## src/rtl/tx_gearbox.sv

```systemverilog
// tx_gearbox: transmit-side 64b/66b gearbox for a 10GBASE-R PCS.
// Accepts 66-bit blocks as {header, low half} then {high half} and repacks
// them into a continuous 32-bit line stream. A 66-entry sequence counter
// pauses the upstream for 2 cycles per frame to absorb header overhead.
// Optional feature macro: TX_GB_ERR_INJECT_EN (header corruption on request).
//
// Handshake: a word is consumed on a clock edge where o_ready & i_valid are
// both high. o_ready depends only on the sequence register. When o_ready is
// low the gearbox advances on its own to drain its buffer, and any input is
// ignored. o_data_valid marks each cycle that carries a freshly emitted word.
module tx_gearbox #(
  parameter int DATA_WIDTH = 32,
  parameter int HDR_WIDTH  = 2
) (
  input  logic                  i_clk,
  input  logic                  i_reset_n,
  input  logic [DATA_WIDTH-1:0] i_data,
  input  logic [HDR_WIDTH-1:0]  i_hdr,
  input  logic                  i_hdr_valid,
  input  logic                  i_valid,
  input  logic                  i_err_inject,
  output logic                  o_ready,
  output logic [DATA_WIDTH-1:0] o_data,
  output logic                  o_data_valid,
  output logic                  o_phase_err
);

  localparam int BUF_W = 96;
  localparam int BLK_W = DATA_WIDTH + HDR_WIDTH;
  localparam logic [6:0] SEQ_LAST = 7'd65;

  logic [6:0]            seq_q;
  logic [BUF_W-1:0]      buf_q, buf_d;
  logic [6:0]            occ_q, occ_d;
  logic [DATA_WIDTH-1:0] data_q, data_d;
  logic                  dv_q;
  logic                  perr_q;

  logic                  hdr_phase;
  logic                  accept;
  logic                  advance;
  logic [HDR_WIDTH-1:0]  hdr_eff;
  logic [BLK_W-1:0]      new_bits;
  logic [6:0]            new_len;
  logic [BUF_W-1:0]      merged;

  // Seq 64 and 65 are the drain slots; ready is decoded from the register only.
  assign o_ready   = (seq_q < 7'd64);
  assign hdr_phase = ~seq_q[0];
  assign accept    = o_ready & i_valid;
  assign advance   = accept | ~o_ready;

`ifdef TX_GB_ERR_INJECT_EN
  assign hdr_eff = (i_err_inject && hdr_phase) ? '0 : i_hdr;
`else
  // The port stays for interface stability but has no effect in this build.
  logic unused_err_inject;
  assign unused_err_inject = i_err_inject;
  assign hdr_eff = i_hdr;
`endif

  // Merge incoming bits at the occupancy point, emit the low word, keep the rest.
  always_comb begin
    new_bits = '0;
    new_len  = 7'd0;
    if (accept) begin
      if (hdr_phase) begin
        new_bits = {i_data, hdr_eff};
        new_len  = 7'(BLK_W);
      end else begin
        new_bits = {{HDR_WIDTH{1'b0}}, i_data};
        new_len  = 7'(DATA_WIDTH);
      end
    end
    merged = buf_q | ({{(BUF_W-BLK_W){1'b0}}, new_bits} << occ_q);
    data_d = merged[DATA_WIDTH-1:0];
    buf_d  = merged >> DATA_WIDTH;
    occ_d  = occ_q + new_len - 7'(DATA_WIDTH);
  end

  // Sequence, buffer and registered outputs; stalls freeze everything but flags.
  always_ff @(posedge i_clk) begin
    if (!i_reset_n) begin
      seq_q  <= '0;
      buf_q  <= '0;
      occ_q  <= '0;
      data_q <= '0;
      dv_q   <= 1'b0;
      perr_q <= 1'b0;
    end else begin
      dv_q   <= advance;
      perr_q <= accept & (i_hdr_valid != hdr_phase);
      if (advance) begin
        seq_q  <= (seq_q == SEQ_LAST) ? 7'd0 : seq_q + 7'd1;
        buf_q  <= buf_d;
        occ_q  <= occ_d;
        data_q <= data_d;
      end
    end
  end

  assign o_data       = data_q;
  assign o_data_valid = dv_q;
  assign o_phase_err  = perr_q;

endmodule
```

## config.mk

```make
export PLATFORM = asap7
export DESIGN_NAME = tx_gearbox
export DESIGN_NICKNAME = d
export VERILOG_FILES = /design/src/rtl/tx_gearbox.sv
export SDC_FILE = /design/constraint.sdc
export NUM_CORES = 1
export LEC_CHECK = 0
export ABC_CLOCK_PERIOD_IN_PS = 390
export BUFFER_PORTS_ARGS = -buffer_cell BUFx2_ASAP7_75t_R
export CORE_ASPECT_RATIO = 1.2
export CORE_UTILIZATION = 55
export CORNER = TC
export CTS_CLUSTER_SIZE = 12
export DETAILED_ROUTE_END_ITERATION = 12
export GPL_TIMING_DRIVEN = 1
export PLACE_DENSITY = 0.74
export SKIP_CTS_REPAIR_TIMING = 1
export SYNTH_ARGS = -nofsm -noshare
export SYNTH_HDL_FRONTEND = slang
export SYNTH_SLANG_ARGS = --single-unit
```

## constraint.sdc

```tcl
# times in ps, capacitances in fF
create_clock -name i_clk -period 390 [get_ports i_clk]
set_input_delay 19.5 -clock i_clk [delete_from_list [all_inputs] [get_ports i_clk]]
set_output_delay 19.5 -clock i_clk [all_outputs]
set_load 3 [all_outputs]
```

### Yosys cells after proc, flatten, opt, wreduce, memory -nomap -nowiden

Index checks and enable logic that the tools add are counted.

| word-level totals | value |
|---|---|
| register bits | 112 |
| output and inout bits | 35 |
| logic and storage cells | 24 |
| bits of input ports | 39 |

| operators by class | value |
|---|---|
| add/subtract/negate cells | 3 |
| bitwise operators | 6 |
| shift operators | 1 |
| $lt $le $gt $ge | 1 |
| multiplexer cells | 5 |
| equal/unequal tests | 2 |

Operator list:

| cell | number |
|---|---|
| $or A64 B96 Y96 | 1 |
| $shl A34 B7 Y96 | 1 |
| $mux W34 | 2 |
| $add A7 B1 Y7 const B | 1 |
| $add A7 B7 Y7 | 1 |
| $eq A7 B7 Y1 const B | 1 |
| $lt A7 B7 Y1 const B | 1 |
| $mux W7 | 1 |
| $sub A7 B6 Y7 const B | 1 |
| $mux W6 | 1 |
| $and A1 B1 Y1 | 2 |
| $mux W2 | 1 |
| $not A1 Y1 | 2 |
| $ne A1 B1 Y1 | 1 |
| $or A1 B1 Y1 | 1 |

### Depth between registers and ports, before layout

Gate-level depths: netlist of the first run.

| logic depth | value |
|---|---|
| depth after elaboration | 5 |
| gate-level depth with buffers | 9 |
| mapped depth without buffers | 7 |

### Worst setup path before layout of the first run

No wires, ideal clock.

| timing path | value |
|---|---|
| kind | reg-to-reg |
| start point | reg seq_q[6] |
| end point | reg data_q[31], in the netlist o_data[31] |
| slack | 48.0 ps |
| arrival | 335.2 ps |
| setup time | 6.8 ps |
| cell stages (with the launch flop) | 10 |
| period minus slack after synthesis | 342.0 ps |
| buffers on the path | 2 |
| required time | 383.2 ps |
| cell sequence | DFFHQNx1 BUFx6f AND2x4 AND2x4 BUFx6f AO221x1 AO33x2 AO221x1 AO221x1 OA211x2 |

| on the way | value |
|---|---|
| word-level cells in the longest chain between the ends | 5 |
| elaborated cells between the ends (all ways) | 7 |
| classes of those cells | 1 x order compare; 1 x shift; 1 x mux; 4 x bitwise |

RTL lines:

| item | RTL line | source |
|---|---|---|
| start: declaration | 32 | `logic [6:0] seq_q;` |
| start signal: assignment | 94 | `seq_q <= (seq_q == SEQ_LAST) ? 7'd0 : seq_q + 7'd1;` |
| $lt A7 B7 Y1 * | 48 | `assign o_ready = (seq_q < 7'd64);` |
| $and A1 B1 Y1 | 50 | `assign accept = o_ready & i_valid;` |
| $mux W34 | 66 | `if (accept) begin` |
| $shl A34 B7 Y96 | 75 | `merged = buf_q \| ({{(BUF_W-BLK_W){1'b0}}, new_bits} << occ_q);` |
| $or A64 B96 Y96 | 75 |  |
| end signal: assignment | 97 | `data_q <= data_d;` |
| end: declaration | 35 | `logic [DATA_WIDTH-1:0] data_q, data_d;` |

Mark *: on every way between the ends. The rest lies on a longest branch, timed or not.
A chain may end at the register's enable or synchronous reset.

### Final worst setup path of the first run

| timing path | value |
|---|---|
| start point | reg seq_q[0] |
| end point | reg data_q[31], in the netlist o_data[31] |

| on the way | value |
|---|---|
| word-level cells in the longest chain between the ends | 5 |
| elaborated cells between the ends (all ways) | 8 |
| classes of those cells | 1 x order compare; 1 x shift; 2 x mux; 4 x bitwise |

RTL lines:

| item | RTL line |
|---|---|
| $lt A7 B7 Y1 | 48 |
| $and A1 B1 Y1 | 50 |
| $mux W34 | 66 |
| $shl A34 B7 Y96 | 75 |
| $or A64 B96 Y96 | 75 |

Parallel ways exist; a longest one is shown, timed or not.

==> results of run 1 <==
-- kinds of logic after synthesis --
family	after synthesis	synth area share (%)
xor gates and xnor gates	7	0.942
and+or+nand+nor	260	19.7
DFF	111	27.2
AOI/OAI and AO/OA	419	43.4
buffers and inverters	170	8.76
-- power groups by stage --
stage / clock (µW) / combinational (µW) / sequential, µW
detailed placement: 0 / 286 / 385
floorplan: 0 / 238 / 384
finish: 192 / 290 / 370
CTS: 195 / 287 / 370
global placement: 0 / 285 / 385
global route: 203 / 301 / 371
-- final timing paths --
path         slack (ps)              startpoint                 endpoint
max                  18   seq_q[0]$_SDFFE_PN0P_  o_data[31]$_SDFFE_PN0P_
min reg2reg          59  o_data[3]$_SDFFE_PN0P_   o_data[3]$_SDFFE_PN0P_
min                 0.7                 i_valid   o_phase_err$_SDFF_PN0_
max reg2reg          18   seq_q[0]$_SDFFE_PN0P_  o_data[31]$_SDFFE_PN0P_
-- worst max-delay path, stage by stage, from the launching register on --
cell and delay (ps):
DFFHQNx1 70, BUFx6f 36, AND2x2 29, AO21x1 35, AO221x1 44, AO33x2 45
AO221x1 38, AO221x1 31, OA211x2 35
-- per-stage QoR --
stage | instances | hold slack [ps] | power (µW) | util, %
after floorplan | 967 | 47.3 | 622 | -
after global placement | 1094 | 58.6 | 669 | 58.0
after detailed placement | 1094 | 59.4 | 671 | 58.0
after CTS | 1110 | -19.7 | 852 | 59.1
after global routing | 1114 | 0.115 | 875 | 59.3
final | 1114 | 0.726 | 852 | 59.3
-- flip-flops by register name, summed over array words and instances (netlist names) --
signal        flops
o_data           32
o_data_valid      1
seq_q             7
o_phase_err       1
buf_q            64
occ_q             6
-- cell usage after synthesis (all sizes together) --
cell type	count
AOI211	5
BUF	93
AO211	3
OA22	7
OR3	31
OR4	4
DFFHQN	111
NAND3	4
AO32	19
OA222	2
OA31	1
OA33	2
AND2	85
AOI22	5
XOR2	4
AOI221	16
AO222	3
OR2	7
NOR2	14
AND3	40
AO21	80
AND4	5
AO221	86
XNOR2	3
NAND2	67
OAI21	20
AOI21	11
OA211	81
AO22	22
OA21	49
NOR3	3
AO33	5
OAI22	2
INV	77
-- metal layers --
layer | GRT usage, % | up-vias | wire length (µm)
M1 | - | 3701 | -
M2 | 28.3 | 5080 | 975
M3 | 23.9 | 884 | 1370
M4 | 2.80 | 68 | 399
M5 | 2.93 | 0 | 73
M6 | 0 | 0 | 0
M7 | 0 | - | 0
-- layout by cell type (no fill, tap or decap), types with 3 or more instances in the layout --
cell,n
AOI211x1,5
BUFx3,23
AND3x1,39
AO32x1,19
BUFx4,9
BUFx2,76
OR2x2,7
AOI22x1,5
AO221x1,86
XOR2x2,4
OA22x2,7
NOR2x1,14
INVx6,3
AND4x1,5
NOR3x1,3
AO21x1,80
AO22x1,21
AOI21x1,11
XNOR2x2,3
BUFx6f,7
OR3x1,31
AOI221x1,16
DFFHQNx1,111
OAI21x1,20
INVx1,76
NAND2x1,67
AO33x2,5
AND2x2,83
NAND3x1,4
OA21x2,49
AO211x2,3
OR4x1,4
AO222x2,3
OA211x2,81
-- final cells by class --
type / count / area (µm²)
fillers: 1199 / 86.9
multi-input cells: 686 / 76.4
flip-flops and latches: 111 / 32.4
repair buffers: 106 / 8.57
well taps: 118 / 3.44
inverters: 77 / 3.38
clock inverters: 7 / 1.41
clock buffers: 9 / 0.919
==> metrics.txt, run 1 <==
status completed; worst slew pin tran 218 ps; minimum clock period 372 ps; Num CTS Buffers 9; Reg clk slew, reported paths 38 ps; Clk Latency, worst-skew pair 73 ps; CTS tree built; Synth area leader DFFHQNx1; Min-Delay Path Class input pin to flop; Hold Path Depth 3; global route overflow 0; via count 9733; pwr/cell area 6740 mW/mm²; worst rel slew slack 31.7%; CP Launch Type flop; final instance area 126 µm²; P&R area growth vs syn 6.12%; Comb power frac 34.0%; Syn Inst Count 967; DRT Pass-1 Iters 4; die height 18.1 µm; crit path DAT 442 ps; register share of total power 43.4%; DP Area 124 µm²; number of synthesized register bits 111; Routed wire per std cell 2.53 µm; Clk pwr share 22.6%; vias in the first global route 8330; peak supply drop 2.04 mV; Synth area leaders DFFHQNx1 (27%), AO221x1 (11%), OA211x2 (7.9%); Port Buffer Count 72; Setup Viol. Count Final 0; Max Root-Sink Buffers 2; Internal 550 µW; drt total wl 2.82 mm; sw frac 35.4%; Post-DRT Antenna Nets 0; initial core utilization 55.9%; Synthesized Nets 1006; Critical Path RT 461 ps; Sw Pwr 302 µW; Total Neg Setup Slack 0 ps; die area 280 µm²; Core Box Area 213 µm²; FF-to-FF path depth 8; unrepaired setup endpoints after global routing false; row cnt 59; vias per cell 8.74; skew final 7.19 ps; clk root buf BUFx4; Fin. Hold Viols 0; CTS Sinks 111; synth unique cells 41; final worst slack 18.5 ps; Placer Congestion 0.629; Remaining DRCs 0; DP HPWL 2.03 mm; critical path type flop to flop; Fmax 2690 MHz; antenna fix cells 0; I/O pins 74; count of pins over their slew limit 0; Synth top area share 27.2%; leakage power 0.104 µW; CTS H-tree lvls 3; GRT Overall Usage 11.9%; Die X 15.4 µm; CP max FO 35; largest net degree at the start of global routing 83; total number of yosys warnings 1; DRT iter0 DRCs 512; Final Cycle Share 95.3%; share of post-route cells with drive strength above 1 37.9%; register area share after synthesis 27.2%; Mapped Area 119 µm²; dpl ws 28.2 ps; CP Capture Type flop; # nets final 1030; Avg Cell Area, Syn 0.123 µm²; first-pass GRT wire length 4.33 mm; max_cap viols 0
Power figures use the tool's default switching activity.
==> run 2, diff against run 1 <==
--- a/config.mk
+++ b/config.mk
@@ -5,7 +5,7 @@
 export SDC_FILE = /design/constraint.sdc
 export NUM_CORES = 1
 export LEC_CHECK = 0
-export ABC_CLOCK_PERIOD_IN_PS = 390
+export ABC_CLOCK_PERIOD_IN_PS = 370
 export BUFFER_PORTS_ARGS = -buffer_cell BUFx2_ASAP7_75t_R
 export CORE_ASPECT_RATIO = 1.2
 export CORE_UTILIZATION = 55
==> constraint.sdc (replaced) <==
# times in ps, capacitances in fF
create_clock -name i_clk -period 370 [get_ports i_clk]
set_input_delay 92.5 -clock i_clk [delete_from_list [all_inputs] [get_ports i_clk]]
set_output_delay 92.5 -clock i_clk [all_outputs]
set_load 3 [all_outputs]
==> metrics.txt, run 2 (synthesized netlist as in run 1, its figures left out) <==
status completed; Final Cycle Share 98.5%; die area 280 µm²; CTS H-tree lvls 3; most common cell after layout, fill and taps aside DFFHQNx1; P&R area growth vs syn 10.3%; antenna fix cells 0; Fin. Hold Viols 0; hold_ws 55.2 ps; commonest cells after routing, fill and taps aside DFFHQNx1 (111), AO221x1 (86), AND2x2 (83); final core occ 61.6%; unrepaired setup endpoints after global routing false; sw frac 33.7%; Die X 15.4 µm; Min-Delay Path Class input pin to flop; minimum clock period 364 ps; CP max FO 16; DRT iter0 DRCs 506; row cnt 59; CTS tree built; Reg with most FFs buf_q; Slowest-stage cell, CP DFFHQNx1; CP Launch Type flop; dpl ws -11.5 ps; clk root buf BUFx4; Sw Pwr 317 µW; Comb power frac 35.3%; Internal 624 µW; initial core utilization 55.9%; cell family with most CP delay compound AO/OA/AOI/OAI gates; CTS Sinks 111; Fmax 2740 MHz; Critical Path RT 439 ps; Core Box Area 213 µm²; register share of total power 41.5%; Remaining DRCs 0; largest net degree at the start of global routing 83; Routed wire per std cell 2.47 µm; Port Buffer Count 72; Setup Viol. Count Final 0; GRT Overall Usage 12.2%; worst slew pin tran 220 ps; # nets final 1083; via count 10200; number of fill cells 1179; Reg clk slew, reported paths 37 ps; vias per cell 8.70; share of post-route cells with drive strength above 1 41.0%; I/O pins 74; vias in the first global route 8576; max_cap viols 0; CP max stage delay 74 ps; leakage power 0.113 µW; most used cell, CP AO221x1; count of pins over their slew limit 0; Placer Congestion 0.629; CP Capture Type flop; CP cell instances BUFx3, AND2x2, AO21x1, AO221x1, AO33x2, AO221x1, AO221x1, OA211x2; skew final 6.82 ps; placed cells 1150; critical path type flop to flop; DP HPWL 2.08 mm; worst rel slew slack 31.2%; Num CTS Buffers 9; Max Root-Sink Buffers 2; Total Neg Setup Slack 0 ps; crit path DAT 434 ps; Largest register FFs 64; final worst slack 5.63 ps; crit path buf inv count 1; FF/Latch Area 32.4 µm²; die height 18.1 µm; Clk pwr share 23.3%; Post-DRT Antenna Nets 0; DRT Pass-1 Iters 5; global route overflow 0; peak supply drop 2.55 mV; Final Non-Filler Cells 1167; Multi-input gate area 76.4 µm²; Clk Latency, worst-skew pair 71 ps; drt total wl 2.88 mm; pwr/cell area 7160 mW/mm²; first-pass GRT wire length 4.47 mm
## run 2: worst paths after layout
check / slack, ps / startpoint / endpoint / cells after the start
setup / recovery: 6 / seq_q[0]$_SDFFE_PN0P_ / o_data[30]$_SDFFE_PN0P_ / 8
hold / removal: 55 / i_hdr_valid / o_phase_err$_SDFF_PN0_ / 3
hold reg to reg: 58 / o_data[2]$_SDFFE_PN0P_ / o_data[2]$_SDFFE_PN0P_ / 1
setup reg to reg: 6 / seq_q[0]$_SDFFE_PN0P_ / o_data[30]$_SDFFE_PN0P_ / 8
## run 2: power by group through the flow
| stage | clock network (µW) | registers, µW | logic [µW] |
|---|---|---|---|
| after floorplan | 0 | 405 | 251 |
| after global placement | 0 | 406 | 326 |
| after detailed placement | 0 | 406 | 328 |
| after CTS | 220 | 391 | 328 |
| after global routing | 230 | 392 | 345 |
| final | 219 | 391 | 332 |
## run 2: through the flow
stage               total power (µW)  cell area [µm²]
floorplan                        656              119
global placement                 732              129
detailed placement               734              129
CTS                              940              131
global route                     967              131
finish                           942              131
## run 2: tightest hold or removal path, stage by stage
cell,delay [ps]
BUFx2,14
XOR2x2,25
AND3x1,15
## run 2: per-layer routing
layer / global-route usage [%] / wire (µm) / up-vias
M1: - / - / 3807
M2: 29.6 / 1030 / 5418
M3: 24.7 / 1420 / 857
M4: 2.54 / 373 / 68
M5: 2.38 / 58 / 0
M6: 0 / 0 / 0
M7: 0 / 0 / -
## run 2: cell type report
cell class | count | share of cell area, %
Multi-Input combinational cell | 686 | 58.1
Clock inverter | 6 | 0.810
Inverter | 77 | 2.57
Clock buffer | 10 | 1.03
Sequential cell | 111 | 24.6
Tap cell | 118 | 2.62
Timing Repair Buffer | 159 | 10.3
==> run 3, diff against run 2 <==
==> constraint.sdc (replaced) <==
# times in ps, capacitances in fF
create_clock -name i_clk -period 370 [get_ports i_clk]
set_input_delay 74 -clock i_clk [delete_from_list [all_inputs] [get_ports i_clk]]
set_output_delay 74 -clock i_clk [all_outputs]
set_load 3 [all_outputs]
==> metrics.txt, run 3 (synthesized netlist as in run 1, its figures left out) <==
via count 9974; # nets final 1058; final worst slack 2.52 ps; initial core utilization 55.9%; Routed wire per std cell 2.49 µm; Num CTS Buffers 9; Reg clk slew, reported paths 37 ps; clk root buf BUFx4; Post-DRT Antenna Nets 0; crit path DAT 437 ps; die height 18.1 µm; DRT iter0 DRCs 547; Critical Path RT 439 ps; CP Launch Type flop; Min-Delay Path Class input pin to flop; peak supply drop 2.57 mV; final core occ 60.7%; skew final 6.47 ps; Largest register FFs 64; Setup Viol. Count Final 0; CP max FO 6; Fin. Hold Viols 0; first-pass GRT wire length 4.32 mm; status completed; leakage power 0.110 µW; critical path type flop to flop; commonest cells after routing, fill and taps aside DFFHQNx1 (110), AO221x1 (86), AND2x2 (83); CP Capture Type flop; worst rel slew slack 39.1%; row cnt 59; Remaining DRCs 0; Max Root-Sink Buffers 2; CTS H-tree lvls 3; worst slew pin tran 195 ps; vias per cell 8.73; antenna fix cells 0; Tot Pwr 929 µW; CTS tree built; minimum clock period 367 ps; largest net degree at the start of global routing 83; DRT Pass-1 Iters 6; Final Cycle Share 99.3%; Reg with most FFs buf_q; dpl ws 1.42 ps; Die X 15.4 µm; Clk Latency, worst-skew pair 71 ps; count of pins over their slew limit 0; Placer Congestion 0.624; drt total wl 2.84 mm; Port Buffer Count 72; I/O pins 74; die area 280 µm²; Core Box Area 213 µm²; P&R area growth vs syn 8.60%; Fmax 2720 MHz; CTS Sinks 111; global route overflow 0; most common cell after layout, fill and taps aside DFFHQNx1; pwr/cell area 7180 mW/mm²; vias in the first global route 8392; max_cap viols 0; GRT Overall Usage 11.8%; DP HPWL 2.06 mm; share of post-route cells with drive strength above 1 40.0%
[run 3: path summary, 6_finish.rpt]
kind | from | endpoint | slack (ps) | cells past startpoint
hold / removal | i_hdr_valid | o_phase_err$_SDFF_PN0_ | 37 | 3
hold reg to reg | o_data[2]$_SDFFE_PN0P_ | o_data[2]$_SDFFE_PN0P_ | 58 | 1
setup / recovery | seq_q[0]$_SDFFE_PN0P_ | o_data[31]$_SDFFE_PN0P_ | 3 | 8
setup reg to reg | seq_q[0]$_SDFFE_PN0P_ | o_data[31]$_SDFFE_PN0P_ | 3 | 8
[run 3: stage by stage]
step	cell area [µm²]	cells	hold slack [ps]	setup TNS, ps
floorplan	119	967	56.4	0
global placement	127	1123	58.3	0
detailed placement	127	1123	58.6	0
CTS	129	1139	36.4	0
global route	129	1142	35.6	-0.442
finish	129	1142	37.2	0
[run 3: layer usage]
metal	up-vias	share of wire (%)	wire (µm)	GRT usage, %
M1	3757	-	-	-
M2	5325	36	1030	28.5
M3	814	49	1380	23.5
M4	78	12	353	2.68
M5	0	2.6	74	2.71
M6	0	0	0	0
M7	-	0	0	0
[run 3: critical path, stage by stage (launching register included)]
cell,delay (ps)
DFFHQNx2,84
BUFx3,31
AND2x2,21
AO21x1,32
AO221x1,44
AO33x2,45
AO221x1,37
AO221x1,32
OA211x2,35
[run 3: area by class of cell]
| class | count | area (µm²) |
|---|---|---|
| multi-input cells | 686 | 76.4 |
| fillers | 1174 | 83.9 |
| inverters | 77 | 3.38 |
| flip-flops and latches | 111 | 32.4 |
| clock buffers | 10 | 1.36 |
| repair buffers | 134 | 11.5 |
| well taps | 118 | 3.44 |
| clock inverters | 6 | 0.889 |
[run 3: where the power goes]
part	switching, µW	internal, µW
logic	167	153
clock network	134	82.9
registers	11.5	379
